## src/rtl/sram_port_arbiter_pkg.sv

```systemverilog
// Shared definitions for the external SRAM window arbiter: FSM state
// encodings and bus owner constants.
package sram_port_arbiter_pkg;

  typedef enum logic [1:0] {
    ST_IDLE     = 2'd0,
    ST_AVR_ACC  = 2'd1,
    ST_AVR_DONE = 2'd2,
    ST_DMA_ACC  = 2'd3
  } arb_state_e;

  localparam logic OWNER_AVR = 1'b0;
  localparam logic OWNER_DMA = 1'b1;

endpackage

```

## src/rtl/sram_port_arbiter.sv

```systemverilog
// Arbitrates the external SRAM window between the AVR core (stalled with
// avr_wait) and a DMA master (completed with a one-cycle dma_ack).
module sram_port_arbiter
  import sram_port_arbiter_pkg::*;
#(
  parameter int ADDR_W         = 16,
  parameter int DATA_W         = 8,
  parameter int ACCESS_CYCLES  = 2,
  parameter int AVR_STREAK_MAX = 4
) (
  input  logic              clk,
  input  logic              rst,
  input  logic [ADDR_W-1:0] avr_a,
  input  logic [DATA_W-1:0] avr_wdata,
  input  logic              avr_cs,
  input  logic              avr_oe,
  input  logic              avr_we,
  output logic [DATA_W-1:0] avr_rdata,
  output logic              avr_wait,
  input  logic              dma_req,
  input  logic              dma_we,
  input  logic [ADDR_W-1:0] dma_a,
  input  logic [DATA_W-1:0] dma_wdata,
  output logic              dma_ack,
  output logic [DATA_W-1:0] dma_rdata,
  output logic [ADDR_W-1:0] mem_a,
  output logic [DATA_W-1:0] mem_wdata,
  input  logic [DATA_W-1:0] mem_rdata,
  output logic              mem_cs,
  output logic              mem_oe,
  output logic              mem_we,
  input  logic              mem_wait,
  output logic              owner
);

  localparam int TW = (ACCESS_CYCLES > 1) ? $clog2(ACCESS_CYCLES) : 1;
  localparam int SW = (AVR_STREAK_MAX > 0) ? $clog2(AVR_STREAK_MAX + 1) : 1;
  localparam logic [TW-1:0] TIMER_LOAD = TW'(ACCESS_CYCLES - 1);
  localparam logic [SW-1:0] STREAK_MAX = SW'(AVR_STREAK_MAX);

  arb_state_e        state, state_n;
  logic [TW-1:0]     timer, timer_n;
  logic [SW-1:0]     streak, streak_n;
  logic [ADDR_W-1:0] mem_a_n;
  logic [DATA_W-1:0] mem_wdata_n, avr_rdata_n, dma_rdata_n;
  logic              mem_cs_n, mem_oe_n, mem_we_n, dma_ack_n, owner_n;
  logic              avr_req, dma_live, grant_dma, grant_avr;

  // Handshakes: the AVR holds a/wdata/strobes while avr_wait is high and
  // samples avr_rdata in the cycle avr_wait falls; the DMA holds its request
  // until dma_ack, and a request still high in the ack cycle is not regranted.
  assign avr_req   = avr_cs & (avr_oe | avr_we);
  assign avr_wait  = avr_req & (state != ST_AVR_DONE);
  assign dma_live  = dma_req & ~dma_ack;
  assign grant_dma = (state == ST_IDLE) & dma_live & (~avr_req | (streak == STREAK_MAX));
  assign grant_avr = (state == ST_IDLE) & ~grant_dma & avr_req;

  always_comb begin
    state_n     = state;
    timer_n     = timer;
    streak_n    = streak;
    mem_a_n     = mem_a;
    mem_wdata_n = mem_wdata;
    mem_cs_n    = mem_cs;
    mem_oe_n    = mem_oe;
    mem_we_n    = mem_we;
    avr_rdata_n = avr_rdata;
    dma_rdata_n = dma_rdata;
    dma_ack_n   = 1'b0;
    owner_n     = owner;
    case (state)
      ST_IDLE: begin
        if (grant_dma) begin
          state_n     = ST_DMA_ACC;
          owner_n     = OWNER_DMA;
          mem_cs_n    = 1'b1;
          mem_we_n    = dma_we;
          mem_oe_n    = ~dma_we;
          mem_a_n     = dma_a;
          mem_wdata_n = dma_we ? dma_wdata : '0;
          timer_n     = TIMER_LOAD;
          streak_n    = '0;
        end else if (grant_avr) begin
          // Both strobes high resolves to a write.
          state_n     = ST_AVR_ACC;
          owner_n     = OWNER_AVR;
          mem_cs_n    = 1'b1;
          mem_we_n    = avr_we;
          mem_oe_n    = ~avr_we;
          mem_a_n     = avr_a;
          mem_wdata_n = avr_we ? avr_wdata : '0;
          timer_n     = TIMER_LOAD;
          if (dma_req && (streak != STREAK_MAX)) streak_n = streak + 1'b1;
        end
      end
      ST_AVR_ACC, ST_DMA_ACC: begin
        // mem_wait only stretches the access once the minimum time has run out.
        if (timer != '0) begin
          timer_n = timer - 1'b1;
        end else if (!mem_wait) begin
          mem_cs_n    = 1'b0;
          mem_oe_n    = 1'b0;
          mem_we_n    = 1'b0;
          mem_a_n     = '0;
          mem_wdata_n = '0;
          if (state == ST_AVR_ACC) begin
            if (mem_oe) avr_rdata_n = mem_rdata;
            state_n = ST_AVR_DONE;
          end else begin
            if (mem_oe) dma_rdata_n = mem_rdata;
            dma_ack_n = 1'b1;
            owner_n   = OWNER_AVR;
            state_n   = ST_IDLE;
          end
        end
      end
      ST_AVR_DONE: state_n = ST_IDLE;
      default:     state_n = ST_IDLE;
    endcase
    if (!dma_req) streak_n = '0;
  end

  always_ff @(posedge clk) begin
    if (rst) begin
      state     <= ST_IDLE;
      timer     <= '0;
      streak    <= '0;
      mem_a     <= '0;
      mem_wdata <= '0;
      mem_cs    <= 1'b0;
      mem_oe    <= 1'b0;
      mem_we    <= 1'b0;
      avr_rdata <= '0;
      dma_rdata <= '0;
      dma_ack   <= 1'b0;
      owner     <= OWNER_AVR;
    end else begin
      state     <= state_n;
      timer     <= timer_n;
      streak    <= streak_n;
      mem_a     <= mem_a_n;
      mem_wdata <= mem_wdata_n;
      mem_cs    <= mem_cs_n;
      mem_oe    <= mem_oe_n;
      mem_we    <= mem_we_n;
      avr_rdata <= avr_rdata_n;
      dma_rdata <= dma_rdata_n;
      dma_ack   <= dma_ack_n;
      owner     <= owner_n;
    end
  end

endmodule

```

## config.mk

```make
export PLATFORM = asap7
export DESIGN_NAME = sram_port_arbiter
export DESIGN_NICKNAME = d
export VERILOG_FILES = /design/src/rtl/sram_port_arbiter_pkg.sv /design/src/rtl/sram_port_arbiter.sv
export SDC_FILE = /design/constraint.sdc
export NUM_CORES = 1
export LEC_CHECK = 0
export BUFFER_PORTS_ARGS = -buffer_cell BUFx4_ASAP7_75t_R
export CAP_MARGIN = 20
export CORE_UTILIZATION = 54
export CORNER = WC
export CTS_CLUSTER_SIZE = 16
export DETAILED_ROUTE_END_ITERATION = 10
export PLACE_DENSITY = 0.83
export SLEW_MARGIN = 0
export SYNTH_ARGS = -nofsm -noshare
export SYNTH_HDL_FRONTEND = slang
export SYNTH_SLANG_ARGS = --single-unit
```

## constraint.sdc

```tcl
# times in ps, capacitances in fF
create_clock -name clk -period 510 [get_ports clk]
set_input_delay 25.5 -clock clk [delete_from_list [all_inputs] [get_ports clk]]
set_output_delay 25.5 -clock clk [all_outputs]
set_load 2 [all_outputs]
```

# [Word level (Yosys, flattened, before mapping)]
# Cells that the tools add are included.
[classes] addsub=2 mul=0 div_mod_pow=0 magnitude_cmp=0 eq_ne=10 shifts=0 muxes=41 n_bitwise=19 n_reduce_logical=15
[ops] cell="$mux W16" n=4
[ops] cell="$mux W8" n=6
[ops] cell="$pmux W16 S2" n=1
[ops] cell="$pmux W8 S2" n=1
[ops] cell="$mux W1" n=15
[ops] cell="$reduce_and A5 Y1" n=3
[ops] cell="$mux W2" n=5
[ops] cell="$not A1 Y1" n=10
[ops] cell="$pmux W1 S2" n=5
[ops] cell="$mux W3" n=3
[ops] cell="$ne A2 B2 Y1 const B" n=4
[ops] cell="$and A1 B1 Y1" n=7
[ops] cell="$ne A3 B3 Y1 const B" n=2
[ops] cell="$pmux W2 S3" n=1
[ops] cell="$reduce_and A3 Y1" n=2
[ops] cell="$reduce_bool A2 Y1" n=3
[ops] cell="$eq A2 B2 Y1 const B" n=2
[ops] cell="$reduce_and A4 Y1" n=1
[ops] cell="$reduce_or A2 Y1" n=2
[ops] cell="$reduce_or A4 Y1" n=1
[ops] cell="$add A3 B1 Y3 const B" n=1
[ops] cell="$eq A3 B3 Y1 const B" n=1
[ops] cell="$eq A2 B1 Y1 const B" n=1
[ops] cell="$logic_not A2 Y1" n=1
[ops] cell="4 further kinds" n=5
[totals] ff_bits=51 latch_bits=0 mem_bits_rw=0 romBits=0 inputBits=64 output_inout_bits=46 wordCells=99 memories=0

# [Logic depth before layout (Yosys ltp)]
# Gate-level depths: netlist of run 1.
[depth] depth_word=11 mapped_depth=8 ltp_nobuf=4

# [Worst setup path after synthesis of run 1]
# No wires, ideal clock.
[synth_timing] kind="register to register" start="register streak[0]" end="register mem_a[10]" arrival_ps=346.3 slack_ps=134.7 path_stages_with_launch=7 n_path_buf=2 synth_period_minus_slack_ps=375.3 cell_sequence="DFFHQNx1 NAND2x1 OA21x2 BUFx2 BUFx3 OA21x2 OA31x2"
[synth_between] elab_chain_len=8 elab_cells_between_ends=10
[synth_rtl] element="start, declared" line="sram_port_arbiter.sv:43" rtl="logic [SW-1:0] streak, streak_n;"
[synth_rtl] element="start signal, assigned" line="sram_port_arbiter.sv:140" rtl="streak <= streak_n;"
[synth_rtl] element="$eq A3 B3 Y1 (*)" line="sram_port_arbiter.sv:55" rtl="assign grant_dma = (state == ST_IDLE) & dma_live & (~avr_req | (streak == STREAK_MAX));"
[synth_rtl] element="$or A1 B1 Y1 (*)" line="sram_port_arbiter.sv:55"
[synth_rtl] element="$and A1 B1 Y1 (*)" line="sram_port_arbiter.sv:55"
[synth_rtl] element="$not A1 Y1" line="sram_port_arbiter.sv:56" rtl="assign grant_avr = (state == ST_IDLE) & ~grant_dma & avr_req;"
[synth_rtl] element="$and A1 B1 Y1 (2 in series)" line="sram_port_arbiter.sv:56"
[synth_rtl] element="$ne A3 B3 Y1 (no line)"
[synth_rtl] element="$reduce_and A4 Y1 (no line)"
[synth_rtl] element="end signal, assigned" line="sram_port_arbiter.sv:141" rtl="mem_a <= mem_a_n;"
[synth_rtl] element="end, declared" line="sram_port_arbiter.sv:26" rtl="output logic [ADDR_W-1:0] mem_a,"
# Mark *: on every way between the ends. The rest lies on a longest branch, timed or not.
# A chain may end at the register's enable or synchronous reset.

# [Worst setup path in the final report of run 1]
[layout_timing] start="register state[0]" end="register mem_a[3]"
[layout_between] elab_chain_len=8 elab_cells_between_ends=16
[layout_rtl] element="start, declared" line="sram_port_arbiter.sv:41" rtl="arb_state_e state, state_n;"
[layout_rtl] element="start signal, assigned" line="sram_port_arbiter.sv:138" rtl="state <= state_n;"
[layout_rtl] element="$logic_not A2 Y1" line="sram_port_arbiter.sv:55, sram_port_arbiter.sv:56, sram_port_arbiter.sv:71"
[layout_rtl] element="$and A1 B1 Y1 (2 in series)" line="sram_port_arbiter.sv:55"
[layout_rtl] element="$not A1 Y1" line="sram_port_arbiter.sv:56"
[layout_rtl] element="$and A1 B1 Y1 (2 in series)" line="sram_port_arbiter.sv:56"
[layout_rtl] element="$ne A3 B3 Y1 (no line)"
[layout_rtl] element="$reduce_and A4 Y1 (no line)"
# Parallel ways exist; a longest one is shown, timed or not.

==> flow_summary.rst, run 1 <==
.. list-table::
   :header-rows: 1

   * - Metric
     - Value
   * - Status
     - finished clean
   * - Total power per unit cell area
     - 4590 mW/mm^2
   * - Die Ht
     - 11.5 um
   * - Die Area
     - 131 um^2
   * - Hold Vio Cnt, Final
     - 0
   * - Clock share of power
     - 21.6%
   * - Number of buffers and inverters on the critical path
     - 2
   * - I/O pin count
     - 110
   * - Relative max-transition margin
     - 33.5%
   * - Number of global-route vias before repair
     - 3640
   * - Synthesis-to-finish area growth
     - 25.2%
   * - Synthesized instance count
     - 378
   * - Initial standard-cell utilization of the core
     - 56.1%
   * - Most instantiated library cell after synthesis
     - INVx1
   * - Relative contribution of sequential cells to total power
     - 40.4%
   * - Number of non-filler instances in the completed layout
     - 549
   * - Ranking of synthesized cells by instance count
     - 56 x INVx1, 51 x DFFHQNx1, 41 x OA211x2, 28 x BUFx2, 27 x AND3x1
   * - Share of synthesized registers carrying an async set or reset
     - 0%
   * - Clock root buffer master
     - BUFx2
   * - Gr busiest metal
     - M2
   * - Reported net switching power
     - 84.1 uW
   * - Minimum clock period after layout
     - 456 ps
   * - Max Slew Vio Count
     - 0
   * - Slowest stage cell, crit path
     - DFFHQNx1
   * - M3 capacity usage during global routing
     - 18.2%
   * - Number of warnings reported in the yosys synthesis log
     - 1
   * - Number of buffers added to fix hold violations after cts
     - 34
   * - Hold crit path type
     - in -> reg
   * - Number of clock sinks seen by CTS
     - 51
   * - Series of cell instances along the critical path
     - AND4x2 -> BUFx2 -> AND3x1 -> OA31x2 -> BUFx2
   * - Post-synth top area cell
     - DFFHQNx1
   * - Total instance count after detailed placement
     - 503
   * - Peak supply drop
     - 0.00195 V
   * - DRT Wirelength
     - 1040 um
   * - Internal power of the cells
     - 193 uW
   * - Starting DRC count in detailed routing
     - 101
   * - DP Wirelength
     - 744 um
   * - Total number of vias
     - 3784
   * - Critical Path Sink Type
     - register
   * - Setup repair after global routing missed its margin
     - no
   * - Setup repair bufs after CTS
     - 0
   * - Fraction of synthesized cell area taken by the top area cell type
     - 30.8%
   * - Worst reg2reg path depth
     - 5
   * - Pin count of the biggest net entering global routing
     - 32
   * - Number of iterations in the first detailed-routing pass
     - 4
   * - Diodes inserted
     - 0
   * - # nets final
     - 544
   * - CTS buffer count
     - 5
   * - Vias per inst
     - 6.89
   * - Prevailing post-synth register cell
     - DFFHQNx1
   * - Largest cells by area after synthesis
     - DFFHQNx1 31%, OA211x2 9.9%, AO31x2 6.8%
   * - Leakage power
     - 0.821 uW
   * - Kind of cell with the highest combined delay on the critical path
     - simple AND/OR/NAND/NOR gates
   * - Post-CTS sizing
     - 0
   * - Max Freq
     - 2200 MHz
   * - Endpoint required time on the critical path
     - 576 ps
   * - Routed length per instance
     - 1.89 um
   * - Seq cells post-synth
     - 51
   * - Leftover overflow at the end of global routing
     - 0
   * - Distinct cell type count of the synthesized netlist
     - 32
   * - Longest individual stage delay on the worst path
     - 126 ps
   * - H-tree levels
     - 2
   * - Row count
     - 34
   * - Clock latency on the worst-skew pair
     - 86 ps
   * - Critical path startpoint category
     - register
   * - Quantity of I/O buffers inserted on ports
     - 109
   * - Critical-path maximum fanout
     - 16
   * - Fin Setup TNS
     - 0 ps
   * - Average instance area after synthesis
     - 0.128 um^2
   * - Worst Tran Pin Value
     - 213 ps
   * - DRC violation count after routing
     - 0
   * - Clock tree from TritonCTS
     - done
   * - Longest Clk Path Bufs
     - 2
   * - WS Path Type
     - reg -> reg
   * - Period Utilization, post-route
     - 89.3%
   * - Fraction of final layout cells with drive strength greater than 1
     - 55.7%
   * - CP most frequent cell
     - BUFx2
   * - Cell depth of the worst min-delay path
     - 3
   * - CP Depth
     - 5
   * - Weighted congestion at the end of routability-driven global placement
     - 0.561
   * - Core Box Area
     - 86.3 um^2
   * - Max-Cap Viols
     - 0
   * - M2 Usage GRT
     - 21.7%
   * - # setup viols final
     - 0
   * - Final setup skew
     - 9.56 ps
   * - Post-Synthesis Net Count
     - 442
   * - Post-synthesis cell area
     - 48.3 um^2
   * - Combinational cell fraction of total power
     - 38.0%
   * - All-layer global routing usage
     - 9.56%
   * - Share of synthesized area occupied by flip-flops and latches
     - 30.8%
   * - Post-CTS clock slew at the launch and capture registers of the worst setup and hold paths
     - 72 ps
   * - Post-route antenna net violation count
     - 0
   * - Die X-Extent
     - 11.5 um
   * - Critical Path AT
     - 521 ps
   * - Global routing M4 resource utilization
     - 3.01%
   * - Wire length of the first global-routing pass
     - 1680 um
   * - Sw frac
     - 30.3%
==> layer usage <==
layer | wire length, um | vias to the layer above
M1 | - | 1497
M2 | 387 | 1961
M3 | 488 | 255
M4 | 101 | 71
M5 | 61 | 0
M6 | 0 | 0
M7 | 0 | -
==> power groups by stage <==
stage	registers (uW)	logic, uW	clock network (uW)
after global routing	113	110	63.8
after global placement	116	97.6	0
after detailed placement	116	98.8	0
final	112	105	60.1
after CTS	112	105	61.2
after floorplan	115	77.1	0
==> through the flow <==
step / total power [uW] / area (um^2) / setup WS (ps) / util, % / hold slack, ps
after global placement: 214 / 56.7 / 97.5 / 65.7 / 92.4
after floorplan: 192 / 48.3 / 135 / - / 56.7
final: 278 / 60.5 / 54.4 / 70.2 / 13.5
after global routing: 286 / 60.5 / 43.0 / 70.2 / 5.51
after CTS: 278 / 60.2 / 61.1 / 69.8 / 0.251
after detailed placement: 215 / 56.7 / 92.3 / 65.7 / 94.5
==> cell families (layout without fill, tap and decap cells) <==
family / after synthesis / count (layout) / synth area share [%]
AOI/OAI and AO/OA: 136 / 136 / 38.8
and+or+nand+nor: 71 / 71 / 13.5
DFF: 51 / 51 / 30.8
buffers and inverters: 120 / 223 / 16.9
==> tightest hold or removal path, cell delays in order <==
cell	delay, ps
BUFx4	34
AND5x1	32
OR3x1	42
==> path summary, 6_finish.rpt <==
path	slack [ps]	from	endpoint
hold / removal	14	dma_a[15]	mem_a[15]
setup / recovery	54	state[0]	mem_a[3]
hold reg to reg	102	mem_cs	mem_cs
setup reg to reg	54	state[0]	mem_a[3]
==> placed cells by master, fill, tap and decap left out, drive strengths merged, types with 4 or more instances in the layout <==
cell,count
AND3,27
NOR2,5
AO32,9
OAI21,12
BUF,165
OA31,14
OA211,41
OA21,20
INV,58
AO21,4
NAND2,19
AND2,7
AO221,4
AOI21,15
AO31,14
DFFHQN,51
==> state kept, by name, indices dropped and copies added, names as in the netlist <==
name	flops
dma_ack	1
dma_rdata	8
mem_cs	1
avr_rdata	8
owner	1
mem_wdata	8
state	2
timer	1
streak	3
mem_a	16
mem_oe	1
mem_we	1
==> final cells by class <==
cell class,instances,area (um^2)
clock buffer,8,1.08
fill,434,25.7
tap,68,1.98
inverter,58,2.57
sequential,51,14.9
multi-input combinational,207,25.3
timing repair buffer,157,14.7
No activity file was read; power rests on OpenSTA's default activity.
==> run 2, diff against run 1 <==
Clock period 510 ps to 420 ps, I/O delays scaled along.
==> run 2 against run 1 <==
  * Register-to-register slack lost 41 ps
  * Via count increased by 3.8%
  * Total power increased by 18%
  * Sequential power up 22%
  * Design area rose by 2.4%
  * Global-route usage increased by 0.14 points
  * Hold slack worse by 9.4 ps
  * Sequential share of layout area down 0.58 points
  * Clock power fell by 6.2%
  * Routed wire length increased by 3.2%
==> flow_summary.rst, run 2 (synthesis gave the netlist of run 1 again) <==
.. list-table::
   :header-rows: 1

   * - Metric
     - Value
   * - Die Area
     - 131 um^2
   * - Power, Total
     - 327 uW
   * - Combinational cell fraction of total power
     - 40.9%
   * - Diodes inserted
     - 0
   * - Minimum clock period after layout
     - 407 ps
   * - Worst reg2reg startpoint
     - state[0]
   * - Leading cell types in the layout, fill and taps excluded
     - 109 x BUFx4, 60 x BUFx2, 56 x INVx1
   * - Critical Path Sink Type
     - register
   * - Critical path startpoint category
     - register
   * - Hold Vio Cnt, Final
     - 0
   * - Endpoint required time on the critical path
     - 491 ps
   * - Internal power of the cells
     - 216 uW
   * - Total power per unit cell area
     - 5270 mW/mm^2
   * - Leftover overflow at the end of global routing
     - 0
   * - Global routing M4 resource utilization
     - 2.95%
   * - Row count
     - 34
   * - Worst reg2reg path depth
     - 6
   * - Number of non-filler instances in the completed layout
     - 565
   * - CTS buffer count
     - 5
   * - Period Utilization, post-route
     - 96.9%
   * - Die Ht
     - 11.5 um
   * - Clock tree from TritonCTS
     - done
   * - Clock root buffer master
     - BUFx2
   * - Sw frac
     - 33.8%
   * - Setup repair after global routing missed its margin
     - no
   * - Max Freq
     - 2460 MHz
   * - Final setup skew
     - 10.9 ps
   * - Number of clock sinks seen by CTS
     - 51
   * - Hold slack
     - 4.14 ps
   * - Longest Clk Path Bufs
     - 2
   * - Wire length of the first global-routing pass
     - 1710 um
   * - Quantity of I/O buffers inserted on ports
     - 109
   * - Utilization after layout
     - 71.9%
   * - Routed length per instance
     - 1.90 um
   * - Post-CTS clock slew at the launch and capture registers of the worst setup and hold paths
     - 82 ps
   * - Status
     - finished clean
   * - Total number of vias
     - 3927
   * - CP most frequent cell
     - BUFx2
   * - Top reg by flops
     - mem_a
   * - All-layer global routing usage
     - 9.70%
   * - Number of global-route vias before repair
     - 3789
   * - Kind of cell with the highest combined delay on the critical path
     - simple AND/OR/NAND/NOR gates
   * - Vias per inst
     - 6.95
   * - Die X-Extent
     - 11.5 um
   * - Initial standard-cell utilization of the core
     - 56.1%
   * - Slowest stage cell, crit path
     - DFFHQNx1
   * - Total instance count after detailed placement
     - 507
   * - Series of cell instances along the critical path
     - BUFx2 -> AND4x2 -> BUFx2 -> AND3x1 -> OA31x2 -> BUFx2
   * - Longest individual stage delay on the worst path
     - 98 ps
   * - Number of buffers and inverters on the critical path
     - 3
   * - Flop2flop setup slack
     - 13 ps
   * - Worst Tran Pin Value
     - 194 ps
   * - Fin Setup TNS
     - 0 ps
   * - Flip-flop count of the largest register, all copies and words added
     - 16
   * - Starting DRC count in detailed routing
     - 73
   * - Peak supply drop
     - 0.00222 V
   * - DP Wirelength
     - 767 um
   * - H-tree levels
     - 2
   * - Max Slew Vio Count
     - 0
   * - Reported net switching power
     - 110 uW
   * - WS Path Type
     - reg -> reg
   * - Pin count of the biggest net entering global routing
     - 32
   * - M3 capacity usage during global routing
     - 19.5%
   * - Reg-to-reg endpoint
     - mem_a[4]
   * - I/O pin count
     - 110
   * - # nets final
     - 560
   * - Critical-path maximum fanout
     - 10
   * - DRT Wirelength
     - 1070 um
   * - Synthesis-to-finish area growth
     - 28.3%
   * - Max-Cap Viols
     - 0
   * - Relative max-transition margin
     - 39.4%
   * - Fraction of final layout cells with drive strength greater than 1
     - 57.1%
   * - Post-route antenna net violation count
     - 0
   * - End of the critical path
     - mem_a[4]
   * - Clock latency on the worst-skew pair
     - 92 ps
   * - DRC violation count after routing
     - 0
   * - Hold crit path type
     - in -> reg
   * - Critical Path AT
     - 478 ps
   * - Number of iterations in the first detailed-routing pass
     - 4
   * - Gr busiest metal
     - M2
   * - CP Depth
     - 6
   * - Relative contribution of sequential cells to total power
     - 41.8%
   * - Core Box Area
     - 86.3 um^2
   * - Leakage power
     - 0.844 uW
   * - Crit. Startpoint
     - state[0]
   * - # setup viols final
     - 0
   * - Clock share of power
     - 17.3%
   * - Leading cell type in the layout, fill and taps excluded
     - BUFx4
   * - Weighted congestion at the end of routability-driven global placement
     - 0.527
   * - M2 Usage GRT
     - 20.6%
## run 2: how the worst min path moves through the flow
stage,to,from,depth (start not counted)
2_1_floorplan,streak[0],dma_req,2
3_3_place_gp,dma_rdata[5],mem_rdata[5],2
3_5_place_dp,dma_rdata[6],mem_rdata[6],2
4_1_cts,dma_rdata[1],mem_rdata[1],3
5_1_grt,avr_rdata[3],mem_rdata[3],3
6_report,dma_rdata[6],mem_rdata[6],3
## run 2: routing by layer
layer	wire (um)	vias up
M1	-	1531
M2	388	2067
M3	524	258
M4	91	71
M5	67	0
M6	0	0
M7	0	-
## run 2: stage by stage
stage	setup WS [ps]	area [um^2]
3_5_place_dp	30.2	57.2
6_report	13.2	62.0
2_1_floorplan	44.7	48.3
4_1_cts	9.84	61.0
5_1_grt	1.36	62.0
3_3_place_gp	39.8	57.2
## run 2: repair_timing
action,in CTS,in global routing
pin swaps,0,1
cloned,0,1
setup endpoints to repair,1,15
endpoints found under the hold margin,31,13
hold buffers,37,8
setup buffers,1,3
resized for setup,3,2
## run 2: layout make-up
cell class              count  area [um^2]
clock inverters             3        0.554
fillers                   428         24.2
inverters                  58         2.58
multi-input cells         208         25.4
flip-flops and latches     51         14.9
well taps                  68         1.98
repair buffers            172         16.2
clock buffers               5        0.365
## run 2: power groups by stage
stage                     sequential (uW)  combinational, uW  clock, uW
after detailed placement              141                122          0
after global placement                141                120          0
after CTS                             137                131       56.3
after global routing                  137                139       59.7
final                                 137                134       56.4
after floorplan                       140               93.5          0
## run 2: tightest hold or removal path, cell delays in order
cell     delay (ps)
BUFx2            23
BUFx4            38
OA211x2          47
==> run 3, diff against run 2 <==
Settings changed: ABC_CLOCK_PERIOD_IN_PS from default to 420, BUFFER_PORTS_ARGS -buffer_cell BUFx4_ASAP7_75t_R to default, CORE_UTILIZATION 54 to 55, DONT_BUFFER_PORTS from default to 1, PLACE_DENSITY 0.83 to 0.73.
==> run 3 against run 2 <==
  * Die area shrank 1.5%
  * Highest routed layer unchanged
  * Clock power grew 26%
  * Routed wire length is essentially flat
  * Design area shrank 9.5%
  * Clock skew shrank 0.61 ps
==> flow_summary.rst, run 3 (synthesis gave the netlist of run 1 again) <==
.. list-table::
   :header-rows: 1

   * - Metric
     - Value
   * - Worst Tran Pin Value
     - 198 ps
   * - Number of iterations in the first detailed-routing pass
     - 4
   * - H-tree levels
     - 2
   * - Critical-path maximum fanout
     - 16
   * - Number of global-route vias before repair
     - 3600
   * - Fraction of final layout cells with drive strength greater than 1
     - 53.7%
   * - Setup repair after global routing missed its margin
     - yes
   * - I/O pin count
     - 110
   * - Clock root buffer master
     - BUFx2
   * - Max-Cap Viols
     - 0
   * - Critical path startpoint category
     - register
   * - Post-CTS clock slew at the launch and capture registers of the worst setup and hold paths
     - 76 ps
   * - Utilization after layout
     - 65.4%
   * - Area after DPL
     - 46.0 um^2
   * - WS Path Type
     - reg -> reg
   * - Peak supply drop
     - 0.00229 V
   * - Leading cell type in the layout, fill and taps excluded
     - BUFx2
   * - Critical Path Sink Type
     - register
   * - Die Area
     - 129 um^2
   * - Fin Setup TNS
     - 0 ps
   * - Number of non-filler instances in the completed layout
     - 528
   * - Max Slew Vio Count
     - 0
   * - Longest Clk Path Bufs
     - 2
   * - Total instance count after detailed placement
     - 398
   * - Clock latency on the worst-skew pair
     - 88 ps
   * - Synthesis-to-finish area growth
     - 16.0%
   * - Wire length of the first global-routing pass
     - 1610 um
   * - CTS buffer count
     - 5
   * - Die Ht
     - 11.4 um
   * - Max Freq
     - 2420 MHz
   * - Hold slack
     - 1.14 ps
   * - Total number of vias
     - 3783
   * - Number of clock sinks seen by CTS
     - 51
   * - Quantity of I/O buffers inserted on ports
     - 0
   * - Die X-Extent
     - 11.4 um
   * - Hold Vio Cnt, Final
     - 0
   * - Vias per inst
     - 7.16
   * - Hold crit path type
     - in -> reg
   * - Period Utilization, post-route
     - 98.3%
   * - Endpoint required time on the critical path
     - 490 ps
   * - Core Box Area
     - 85.8 um^2
   * - Relative max-transition margin
     - 38.2%
   * - Minimum clock period after layout
     - 413 ps
   * - DRC violation count after routing
     - 0
   * - Weighted congestion at the end of routability-driven global placement
     - 0.539
   * - Leftover overflow at the end of global routing
     - 0
   * - Total power per unit cell area
     - 5720 mW/mm^2
   * - Routed length per instance
     - 2.03 um
   * - Initial standard-cell utilization of the core
     - 56.4%
   * - Flip-flop count of the largest register, all copies and words added
     - 16
   * - DRT Wirelength
     - 1070 um
   * - Post-route antenna net violation count
     - 0
   * - Clock tree from TritonCTS
     - done
   * - DP Wirelength
     - 664 um
   * - Leakage power
     - 0.659 uW
   * - Pin count of the biggest net entering global routing
     - 32
   * - Leading cell types in the layout, fill and taps excluded
     - 133 x BUFx2, 56 x INVx1, 51 x DFFHQNx1
   * - Critical Path AT
     - 483 ps
   * - Starting DRC count in detailed routing
     - 93
   * - Filler instances
     - 412
   * - Final setup skew
     - 10.3 ps
   * - All-layer global routing usage
     - 9.73%
   * - # setup viols final
     - 0
   * - Status
     - finished clean
   * - Diodes inserted
     - 0
   * - Final cell area excluding filler cells
     - 56.1 um^2
   * - Top reg by flops
     - mem_a
   * - # nets final
     - 523
   * - Row count
     - 34
## run 3: final timing paths
check,cells after the start,slack (ps),start,end
max,6,7,dma_ack,mem_wdata[7]
min,3,1,mem_wait,dma_ack
max reg2reg,6,7,dma_ack,mem_wdata[7]
min reg2reg,2,100,state[1],dma_ack
## run 3: cell type report
| cell class | count | area, um^2 | area share, % |
|---|---|---|---|
| clock buffers | 7 | 0.919 | 1.64 |
| flip-flops and latches | 51 | 14.9 | 26.5 |
| clock inverters | 1 | 0.102 | 0.182 |
| multi-input cells | 208 | 25.4 | 45.3 |
| well taps | 68 | 1.98 | 3.54 |
| repair buffers | 135 | 10.2 | 18.2 |
| inverters | 58 | 2.57 | 4.57 |
## run 3: timing repair
| action | 4_1_cts | 5_1_grt |
|---|---|---|
| hold buffers | 101 | 18 |
| gates resized for setup | 0 | 1 |
| setup buffers | 0 | 2 |
| endpoints found under the hold margin | 50 | 12 |
| setup endpoints to repair | 0 | 22 |
## run 3: where the power goes
part,switching (uW),internal [uW],total [uW]
Clock,37.9,33.2,71.1
Sequential,7.28,129,136
Combinational,58.5,54.1,113
Total,104,216,321
## run 3: routing by layer
metal	routed length, um	GRT usage (%)	part of all wire (%)
M2	359	19.6	34
M4	134	4.41	13
M5	82	4.44	7.7
M7	0	0	0
M6	0	0	0
M3	494	19.3	46
## run 3: stage by stage
step	total power [uW]	setup WS, ps
after floorplan	234	44.7
after global placement	231	41.0
after detailed placement	232	33.2
after CTS	316	6.52
after global routing	330	-0.175
final	321	7.21
## run 3: critical path, cell delays in order, from the launching register on
cell and delay (ps):
DFFHQNx1 112, AND4x2 106, AND3x1 50, BUFx2 26, AO32x1 33, OA211x2 38, BUFx2 27
